### src/rtl/exp_job_scheduler.sv
// Round-robin front end that shares one series-evaluation engine among NREQ clients.
// Grants one job at a time, launches the engine, and returns its result or a watchdog abort.
module exp_job_scheduler #(
    parameter int NREQ    = 4,
    parameter int XW      = 16,
    parameter int RW      = 16,
    parameter int TIMEOUT = 255
) (
    input  logic                     clk,
    input  logic                     rst,
    input  logic [NREQ-1:0]          req,
    input  logic [NREQ*XW-1:0]       x_bus,
    output logic [NREQ-1:0]          ack,
    output logic [NREQ-1:0]          done,
    output logic [RW-1:0]            result,
    output logic                     err,
    output logic                     busy,
    output logic [$clog2(NREQ)-1:0]  owner,
    output logic                     eng_start,
    output logic [XW-1:0]            eng_x,
    input  logic                     eng_ready,
    input  logic [RW-1:0]            eng_result
);
    localparam int PW = $clog2(NREQ);
    localparam logic [15:0] WD_LIMIT = 16'(TIMEOUT);

    typedef enum logic [2:0] {
        IDLE,
        LAUNCH,
        WAIT_LO,
        WAIT_HI,
        DELIVER
    } state_t;

    state_t        state;
    logic [PW-1:0] ptr;
    logic [PW-1:0] winner;
    logic [PW-1:0] cand_hi;
    logic [PW-1:0] cand_lo;
    logic          found_hi;
    logic [15:0]   wait_cnt;

    // Lowest requester above the last grant wins; otherwise wrap to the lowest at or below it.
    always_comb begin
        cand_hi  = '0;
        cand_lo  = '0;
        found_hi = 1'b0;
        for (int i = NREQ - 1; i >= 0; i--) begin
            if (req[i]) begin
                if (PW'(i) > ptr) begin
                    cand_hi  = PW'(i);
                    found_hi = 1'b1;
                end else begin
                    cand_lo = PW'(i);
                end
            end
        end
        winner = found_hi ? cand_hi : cand_lo;
    end

    always_ff @(posedge clk) begin
        if (rst) begin
            state     <= IDLE;
            ack       <= '0;
            done      <= '0;
            err       <= 1'b0;
            eng_start <= 1'b0;
            busy      <= 1'b0;
            result    <= '0;
            eng_x     <= '0;
            owner     <= '0;
            wait_cnt  <= '0;
            ptr       <= PW'(NREQ - 1);
        end else begin
            ack       <= '0;
            done      <= '0;
            err       <= 1'b0;
            eng_start <= 1'b0;
            case (state)
                IDLE: begin
                    if ((|req) && eng_ready) begin
                        eng_x       <= x_bus[int'(winner)*XW +: XW];
                        owner       <= winner;
                        ptr         <= winner;
                        ack[winner] <= 1'b1;
                        eng_start   <= 1'b1;
                        busy        <= 1'b1;
                        state       <= LAUNCH;
                    end
                end
                LAUNCH: begin
                    wait_cnt <= '0;
                    state    <= WAIT_LO;
                end
                WAIT_LO: begin
                    if (wait_cnt == WD_LIMIT) begin
                        err   <= 1'b1;
                        busy  <= 1'b0;
                        state <= IDLE;
                    end else if (!eng_ready) begin
                        state <= WAIT_HI;
                    end else begin
                        wait_cnt <= wait_cnt + 16'd1;
                    end
                end
                WAIT_HI: begin
                    // The watchdog budget spans both wait phases; the count is not restarted.
                    if (wait_cnt == WD_LIMIT) begin
                        err   <= 1'b1;
                        busy  <= 1'b0;
                        state <= IDLE;
                    end else if (eng_ready) begin
                        result      <= eng_result;
                        done[owner] <= 1'b1;
                        state       <= DELIVER;
                    end else begin
                        wait_cnt <= wait_cnt + 16'd1;
                    end
                end
                DELIVER: begin
                    busy  <= 1'b0;
                    state <= IDLE;
                end
                default: begin
                    busy  <= 1'b0;
                    state <= IDLE;
                end
            endcase
        end
    end

endmodule
### config.mk
export PLATFORM = ihp-sg13g2
export DESIGN_NAME = exp_job_scheduler
export DESIGN_NICKNAME = d
export VERILOG_FILES = /design/src/rtl/exp_job_scheduler.sv
export SDC_FILE = /design/constraint.sdc
export NUM_CORES = 1
export LEC_CHECK = 0
export BUFFER_PORTS_ARGS = -buffer_cell sg13g2_buf_2
export CELL_PAD_IN_SITES_DETAIL_PLACEMENT = 0
export CELL_PAD_IN_SITES_GLOBAL_PLACEMENT = 1
export CORE_ASPECT_RATIO = 0.8
export CORE_UTILIZATION = 40
export CTS_BUF_LIST = sg13g2_buf_16
export CTS_CLUSTER_DIAMETER = 60
export CTS_CLUSTER_SIZE = 5
export DETAILED_ROUTE_END_ITERATION = 10
export PLACE_DENSITY = 0.91
export SKIP_LAST_GASP = 1
export SYNTH_ARGS = -nofsm -noshare
export SYNTH_HDL_FRONTEND = slang
export SYNTH_SLANG_ARGS = --single-unit
### constraint.sdc
create_clock -name clk -period 1.55 [get_ports clk]
set_clock_uncertainty 0.1 [all_clocks]
set_input_delay 0.155 -clock clk [delete_from_list [all_inputs] [get_ports clk]]
set_output_delay 0.155 -clock clk [all_outputs]
set_load 0.05 [all_outputs]
==> reports/results.ini, run 1 <==
[timing]
slew_violations=0
fmax_mhz=709.4
drv_fanout=1
timing.hold.ws_ps=70.70
period_share_pct=90.95
rsz0062_at_grt=no
setup_tns_ps=0
setup_viol=0
slew_headroom_pct=84.84
fin_ws_ps=140.3
worst_pin_slew_ps=380.2
min_period_ps=1410
finalHoldViolations=0

[critical_path]
worstPathArrival_ps=1400
rr_startpoint=state[0]
reg2reg_slack_ps=140
cp_cell_sequence=nor2b_2 -> nand3_1 -> buf_8 -> mux2_1 -> and2_1
startpoint_type=flip-flop
r2r_end=result[4]
endpoint_kind=flip-flop
rr_worst_depth=5
cpPeakStageDelay_ps=340
cp.required_ps=1540
criticalPathCategory=reg2reg
crit_path_end=result[4]
crit_slowest_cell=nand3_1
path_max_fanout=8
critPathLaunch=state[0]

[clock_tree]
cts_resized=0
clock-sinks=66
clk_pin_slew_ps=20
cts_root_buf=buf_16
cts_inserted_buffers=17
htreeDepth=4
cts_hold_buf=0
tritoncts=built
clockBufferDepth=2
clk_latency_ps=210
cts_setup_buffers=0

[floorplanning]
die-area_mm2=0.02531
die_y_um=145.8
io_pins=132
n_tap_cell=0
coreArea_mm2=0.01463
core.rowCount=28
initial_core_util_pct=41.99
fp.dieW_um=173.6

[cells_and_area]
areaGrowthSynthToFinish_pct=42.35
layout.nets=650
finalInstanceArea_mm2=0.008745
antenna_cells=0
instances_no_fill=575
drive_above_1_share_pct=29.57

[drt]
metal2_length_um=8104
drc=0
metal4_length_um=287
first_iter_violations=209
route.final.wire_length_um=13900
routedWlPerCell_um=24.18
first_pass_iters=4
wl_metal3_um=5510
num_vias=3127
final_antenna_net_count=0
drt-vias-per-instance=5.438

[pwr]
clkPwrFrac_pct=43.0
power_density_mw_per_mm2=592.6
swShare_pct=18.75
switchingPower_mw=0.9715
p_leak_nw=423.6
internal_power_mw=4.211
pwr-share-seq_pct=47.0
peakVddDrop_mv=10.51
combPwrFrac_pct=10.0

[placed_design]
port_buffers=131
dp_hpwl_um=11400
dpl.cell_count=544
gp_congestion=0.5447
placed_area_mm2=0.007894
post-place-ws_ps=110.5

[grt]
grt_first_pass_wirelength_um=21370
grt_max_degree=17
grt_overflow=0
antenna_found_initial=0
grt_use_total_pct=7.458
grt_pass1_vias=3298

[synth]
yosysWarnings=1
ys_ff_latch=66
avgSynthCellArea_um2=18.45
syn-cell-area_mm2=0.006144
synthDistinctLibCells=34
yosysSeqAreaShare_pct=52.63
syn-instance-count=333

[status]
status=finished with violations
violations=fanout limit

[job]
max_cap_violations=0

[worst_hold_path]
worstHoldPathType=in2reg

cell usage in the layout (no fill, tap or decap), types with 8 or more instances in the layout:
| master | synthesis | final |
|---|---|---|
| a21oi_1 | 12 | 12 |
| nand4_1 | 11 | 11 |
| buf_2 | 7 | 137 |
| and2_1 | 25 | 25 |
| inv_1 | 25 | 39 |
| nor2_1 | 20 | 20 |
| nand3_1 | 8 | 8 |
| buf_1 | 8 | 27 |
| a22oi_1 | 17 | 17 |
| o21ai_1 | 11 | 11 |
| buf_16 | 0 | 17 |
| mux2_1 | 17 | 17 |
| tiehi | 1 | 66 |
| dfrbpq_1 | 66 | 66 |
| xor2_1 | 9 | 9 |
| a221oi_1 | 34 | 34 |
cell type report:
cell class,count,area [um2]
timing repair buffer,168,1533
clock inverter,14,76.20
fill,787,5886
multi-input combinational,219,2517
tie,66,479.0
sequential,66,3233
inverter,25,136.1
clock buffer,17,771.1
worst min-delay path by stage:
stage	startpoint	end	slack, ps	cells after the start
6_report	x_bus[29]	eng_x[13]	70	3
5_1_grt	x_bus[28]	eng_x[12]	70	3
4_1_cts	x_bus[23]	eng_x[7]	50	3
3_5_place_dp	owner[0]	done[0]	180	1
3_3_place_gp	eng_x[12]	eng_x[12]	190	2
2_1_floorplan	eng_ready	busy	180	2
worst max-delay path, delay by kind of cell, from the launching register on:
family        cells  cell delay (ps)
buf+inv           1              190
flops             1              260
mux               1              150
simple gates      3              590
synth_stat cells:
cell type	n	share of area, %
dfrbpq_1	66	53
nand3_1	8	1.2
buf_1	8	0.95
inv_1	25	2.2
or4_1	2	0.47
and2_2	1	0.18
nor2b_2	2	0.41
buf_2	7	1.0
xor2_1	9	2.1
nor2b_1	3	0.44
a21o_1	1	0.21
or3_1	5	1.0
nor2_1	20	2.4
o21ai_1	11	1.6
nand2b_1	5	0.74
a221oi_1	34	8.0
nor4_2	3	1.1
a22oi_1	17	3.0
and2_1	25	3.7
nor2_2	4	0.71
xnor2_1	2	0.47
a21oi_2	2	0.47
buf_8	3	1.2
nand4_1	11	1.9
nand3b_1	2	0.41
or2_1	4	0.59
a21oi_1	12	1.8
and4_1	2	0.47
buf_4	4	0.95
tiehi	1	0.12
mux2_1	17	5.0
nor4_1	6	1.1
nor3_1	5	0.74
nand2_1	6	0.71
routing by layer:
metal   track usage, %  part of all wire, %  up-vias
Metal5               0                    0        -
Metal4          0.1076                  2.1        0
Metal3           10.84                   40       51
Metal2           20.03                   58     1391
Metal1               -                    -     1685
sequential cells by signal, summed over array words and instances (netlist names):
| register | cells |
|---|---|
| ack | 4 |
| busy | 1 |
| done | 4 |
| eng_start | 1 |
| eng_x | 16 |
| err | 1 |
| owner | 2 |
| ptr | 2 |
| result | 16 |
| state | 3 |
| wait_cnt | 16 |
through the flow:
stage                     power, mW  utilization, %
final                         5.183           59.77
after floorplan               2.768               -
after global placement        2.957           53.96
after global routing          5.348           59.77
after detailed placement      2.967           53.96
after CTS                     5.217           59.75
kinds of logic (layout without fill, tap and decap cells):
| group | after synthesis | after routing | synth area share, % |
|---|---|---|---|
| AO/OA/AOI/OAI | 77 | 77 | 15.11 |
| XOR/XNOR | 11 | 11 | 2.599 |
| buffers and inverters | 47 | 224 | 6.291 |
| flip-flops | 66 | 66 | 52.63 |
| multiplexers | 17 | 17 | 5.021 |
| other | 1 | 66 | 0.1181 |
| AND/OR/NAND/NOR | 114 | 114 | 18.22 |
power groups by stage:
stage / Combinational, mW / Clock [mW] / Sequential [mW]
2_1_floorplan: 0.222 / 0 / 2.55
3_3_place_gp: 0.509 / 0 / 2.45
3_5_place_dp: 0.516 / 0 / 2.45
4_1_cts: 0.518 / 2.27 / 2.43
5_1_grt: 0.567 / 2.34 / 2.44
6_report: 0.521 / 2.23 / 2.43
No activity file was read; power rests on OpenSTA's default activity.
==> run 2, diff against run 1 <==
--- a/config.mk
+++ b/config.mk
@@ -9,12 +9,12 @@
 export CELL_PAD_IN_SITES_DETAIL_PLACEMENT = 0
 export CELL_PAD_IN_SITES_GLOBAL_PLACEMENT = 1
 export CORE_ASPECT_RATIO = 0.8
-export CORE_UTILIZATION = 40
+export CORE_UTILIZATION = 28
 export CTS_BUF_LIST = sg13g2_buf_16
 export CTS_CLUSTER_DIAMETER = 60
 export CTS_CLUSTER_SIZE = 5
 export DETAILED_ROUTE_END_ITERATION = 10
-export PLACE_DENSITY = 0.91
+export PLACE_DENSITY = 0.69
 export SKIP_LAST_GASP = 1
 export SYNTH_ARGS = -nofsm -noshare
 export SYNTH_HDL_FRONTEND = slang
==> reports/results.ini, run 2 (synthesized netlist as in run 1, its figures left out) <==
[drt]
metal4_length_um=79
routedWlPerCell_um=24.63
num_vias=3073
drc=0
route.final.wire_length_um=14160
drt-vias-per-instance=5.344
final_antenna_net_count=0
first_iter_violations=142
wl_metal3_um=6080
metal2_length_um=8000
first_pass_iters=4

[timing]
finalHoldViolations=0
fin_ws_ps=110.2
worst_pin_slew_ps=223.4
min_period_ps=1440
slew_violations=0
setup_viol=0
slew_headroom_pct=91.09
period_share_pct=92.89
drv_fanout=1
fmax_mhz=694.5

[grt]
antenna_found_initial=0
top_usage_layer=Metal2
grt_use_total_pct=5.745
grt_pass1_vias=3369
metal2_usage_pct=13.87
grt_max_degree=17
use_metal3_pct=9.489
metal4_usage_pct=0
grt_first_pass_wirelength_um=21950
grt_overflow=0

[floorplanning]
n_tap_cell=0
io_pins=132
die_y_um=167.5
core.rowCount=34
initial_core_util_pct=28.95
coreArea_mm2=0.02122
fp.dieW_um=200.6
die-area_mm2=0.03360

[placed_design]
port_buffers=131
dp_hpwl_um=11680
gp_congestion=0.5868
post-place-ws_ps=112.5
dpl.cell_count=544
placed_area_mm2=0.007909

[cells_and_area]
layout.nets=650
areaGrowthSynthToFinish_pct=42.65
seq_area_mm2=0.003233
final_cell_mix=buf_2, dfrbpq_1, tiehi
fin_util_pct=41.30
antenna_cells=0
drive_above_1_share_pct=30.09
instances_no_fill=575
layout_commonest_cell=buf_2
multiInputGateArea_mm2=0.002520
nFillCells=1340
top_regs=eng_x: 16 flops, result: 16 flops, wait_cnt: 16 flops
finalInstanceArea_mm2=0.008764

[pwr]
power_density_mw_per_mm2=592.2
peakVddDrop_mv=3.810
p_leak_nw=826.2

[critical_path]
endpoint_kind=flip-flop
worstPathArrival_ps=1440
path_max_fanout=8
startpoint_type=flip-flop
cp.required_ps=1550
criticalPathCategory=reg2reg

[clock_tree]
cts_inserted_buffers=17
clockBufferDepth=2
clk_pin_slew_ps=20
cts_setup_buffers=0
cts_root_buf=buf_16
tritoncts=built
htreeDepth=4
clock-sinks=66
clk_latency_ps=210

[status]
status=finished with violations
violations=fanout limit

[worst_hold_path]
worstHoldPathType=in2reg

[job]
max_cap_violations=0

run 2: cell count changes in the layout (fill, tap and decap cells not counted):
cell / change
buf_1: -2
buf_4: +2
nor2_1: -1
nor2_2: +1
run 2: path summary, 6_finish.rpt:
| check | cells after the start | from | slack [ps] | end |
|---|---|---|---|---|
| hold / removal | 2 | rst | 30 | err |
| hold reg to reg | 2 | busy | 200 | busy |
| setup / recovery | 6 | wait_cnt[12] | 110 | result[6] |
| setup reg to reg | 6 | wait_cnt[12] | 110 | result[6] |
run 2: metrics by stage:
step,power (mW),TNS (ps),hold slack (ps)
after CTS,5.239,0,30.24
after global routing,5.370,-1.742,50.59
after detailed placement,2.975,0,195.6
after floorplan,2.768,0,182.9
after global placement,2.973,0,195.9
final,5.189,0,32.16
run 2: timing repair:
item | CTS | global route
hold buffers | 0 | 0
setup endpoints to repair | 0 | 4
gates resized for setup | 0 | 3
endpoints found under the hold margin | 0 | 0
run 2: report_power, final:
group | internal, mW | switching (mW) | total [mW]
registers | 2.40 | 0.0336 | 2.43
logic | 0.208 | 0.314 | 0.522
clock network | 1.61 | 0.626 | 2.23
run 2: cell type report:
cell class / count / share of cell area, %
clock inverter: 14 / 0.8696
multi-input combinational: 219 / 28.76
timing repair buffer: 168 / 17.66
tie: 66 / 5.466
clock buffer: 17 / 8.799
inverter: 25 / 1.553
sequential: 66 / 36.89
run 2: routing by layer:
layer | vias to the layer above | share of wire, %
Metal5 | - | 0
Metal4 | 0 | 0.56
Metal1 | 1681 | -
Metal3 | 26 | 43
Metal2 | 1366 | 56
run 2: worst max-delay path, cell delays in order (launching register included):
cell	delay, ps
dfrbpq_1	210
nor4_2	200
nand4_1	180
nand3_1	110
buf_1	230
mux2_1	220
and2_1	80
==> run 3, diff against run 2 <==
--- a/config.mk
+++ b/config.mk
@@ -5,16 +5,17 @@
 export SDC_FILE = /design/constraint.sdc
 export NUM_CORES = 1
 export LEC_CHECK = 0
+export ABC_AREA = 1
 export BUFFER_PORTS_ARGS = -buffer_cell sg13g2_buf_2
 export CELL_PAD_IN_SITES_DETAIL_PLACEMENT = 0
 export CELL_PAD_IN_SITES_GLOBAL_PLACEMENT = 1
 export CORE_ASPECT_RATIO = 0.8
-export CORE_UTILIZATION = 28
+export CORE_UTILIZATION = 39
 export CTS_BUF_LIST = sg13g2_buf_16
 export CTS_CLUSTER_DIAMETER = 60
 export CTS_CLUSTER_SIZE = 5
 export DETAILED_ROUTE_END_ITERATION = 10
-export PLACE_DENSITY = 0.69
+export PLACE_DENSITY = 0.9
 export SKIP_LAST_GASP = 1
 export SYNTH_ARGS = -nofsm -noshare
 export SYNTH_HDL_FRONTEND = slang
==> reports/results.ini, run 3 <==
[worst_hold_path]
worstHoldPathType=in2reg

[timing]
worst_pin_slew_ps=231.2
slew_violations=0
slew_headroom_pct=90.78
setup_tns_ps=0
period_share_pct=89.63
rsz0062_at_grt=no
fmax_mhz=719.8
finalHoldViolations=0
min_period_ps=1389
setup_viol=0
fin_ws_ps=160.7
drv_fanout=1

[clock_tree]
tritoncts=built
cts_inserted_buffers=17
clk_pin_slew_ps=20
clockBufferDepth=2
clk_latency_ps=210
cts_root_buf=buf_16
cts_setup_buffers=0
cts_resized=0
htreeDepth=4
cts_hold_buf=0
clock-sinks=66

[floorplanning]
fp.dieW_um=181.0
initial_core_util_pct=40.31
coreArea_mm2=0.01649
die-area_mm2=0.02747
io_pins=132
die_y_um=151.8
core.rowCount=30
n_tap_cell=0

[synth]
yosysWarnings=1
synth.top_cell.area_share_pct=48.64
synth_most_common_cell=dfrbpq_1
synth_compound_area_share_pct=8.870
yosysSeqAreaShare_pct=48.64
yosys-top-cells-area=dfrbpq_1, nand3_1, a21oi_1
synthMuxAreaShare_pct=0
synthSimpleGateAreaFrac_pct=33.11
syn-instance-count=468
avgSynthCellArea_um2=14.21
ys_ff_latch=66
synth_comb_area_leader=simple AND/OR/NAND/NOR gates
ys.flop_type=dfrbpq_1
synthDistinctLibCells=26
synth_top_area_cell=dfrbpq_1
syn-cell-area_mm2=0.006648
synthXorXnorAreaFrac_pct=0
synth_commonest_cells=dfrbpq_1, inv_1, nor2_1

[cells_and_area]
nFillCells=955
top_regs=eng_x: 16 flops, result: 16 flops, wait_cnt: 16 flops
fin_util_pct=56.11
areaGrowthSynthToFinish_pct=39.19
antenna_cells=0
layout_commonest_cell=buf_2
drive_above_1_share_pct=23.01
layout.nets=792
final_cell_mix=buf_2, inv_1, dfrbpq_1, tiehi, nor2_1

[critical_path]
worstPathArrival_ps=1370
path_max_fanout=8
cp.required_ps=1530
reg2reg_slack_ps=160
criticalPathCategory=reg2reg
startpoint_type=flip-flop
endpoint_kind=flip-flop

[drt]
route.final.wire_length_um=15670
routedWlPerCell_um=21.85
drt-vias-per-instance=5.351
drc=0
final_antenna_net_count=0
first_iter_violations=267
num_vias=3837
first_pass_iters=5

[grt]
grt_pass1_vias=3881
antenna_found_initial=0
grt_overflow=0
grt_max_degree=17
grt_first_pass_wirelength_um=24440
grt_use_total_pct=7.743

[pwr]
clkPwrFrac_pct=33.2
peakVddDrop_mv=5.440
pwr-share-seq_pct=40.9
power_density_mw_per_mm2=726.1
internal_power_mw=4.850
swShare_pct=27.80
switchingPower_mw=1.868
combPwrFrac_pct=25.9
p_leak_nw=502.8

[status]
violations=fanout limit
status=finished with violations

[placed_design]
gp_congestion=0.6011
post-place-ws_ps=158.7
port_buffers=131
dp_hpwl_um=13000

[job]
max_cap_violations=0

-- run 3: cell types whose count changed in the layout (fill, tap and decap cells not counted), moves of 15 or more --
cell	previous run	this run
buf_1	25	43
nor2b_1	3	23
nand4_1	11	32
nand2_1	6	51
nand3_1	8	51
nor2_1	19	53
a221oi_1	34	0
inv_1	39	69
a21oi_1	12	47
and2_1	25	2
mux2_1	17	0
a22oi_1	17	0
nor3_1	5	20
-- run 3: kinds of logic (layout without fill, tap and decap cells) --
group           after synthesis  after routing
compound gates               65             65
buf+inv                      84            268
flops                        66             66
other cells                   1             66
simple gates                252            252
-- run 3: critical path: stages, from the launching register on --
cell and delay, ps:
dfrbpq_1 210, nand2_1 90, nor2_2 80, nand3_1 110, nor2_1 120, nand2_1 80, nand2b_2 90, buf_1 160
inv_4 50, nand2_1 60, nor2_1 40, nor3_1 90
-- run 3: power by group through the flow --
stage / Sequential [mW] / Clock (mW) / Combinational, mW
2_1_floorplan: 3.07 / 0 / 0.929
3_3_place_gp: 2.76 / 0 / 1.71
3_5_place_dp: 2.77 / 0 / 1.73
4_1_cts: 2.75 / 2.27 / 1.74
5_1_grt: 2.78 / 2.35 / 1.91
6_report: 2.75 / 2.23 / 1.74
-- run 3: final timing paths --
path / start / endpoint / cells after the start
max: wait_cnt[0] / wait_cnt[15] / 11
min: rst / wait_cnt[0] / 2
max reg2reg: wait_cnt[0] / wait_cnt[15] / 11
min reg2reg: result[5] / result[5] / 2
-- run 3: layer usage --
metal | track usage [%] | vias to the layer above | wire (um)
Metal4 | 0.1955 | 4 | 415
Metal1 | - | 2037 | -
Metal3 | 13.19 | 77 | 7221
Metal5 | 0 | - | 61
Metal2 | 18.12 | 1719 | 7967
-- run 3: final cells by class --
type	instances	area, um2	share of cell area (%)
repair buffers	179	1575	17.02
clock inverters	14	76.20	0.8235
clock buffers	17	771.1	8.333
multi-input cells	317	2791	30.16
inverters	58	328.4	3.549
flip-flops and latches	66	3233	34.94
tie cells	66	479.0	5.176
-- run 3: per-stage QoR --
step / hold slack [ps] / std cells / power, mW / instance area (um2)
after CTS: 21.97 / 717 / 6.760 / 9253
after global placement: 174.8 / 686 / 4.470 / 8406
after global routing: 33.24 / 717 / 7.033 / 9253
after floorplan: 164.4 / 533 / 3.994 / 7120
after detailed placement: 178.6 / 686 / 4.503 / 8406
final: 41.75 / 717 / 6.719 / 9253
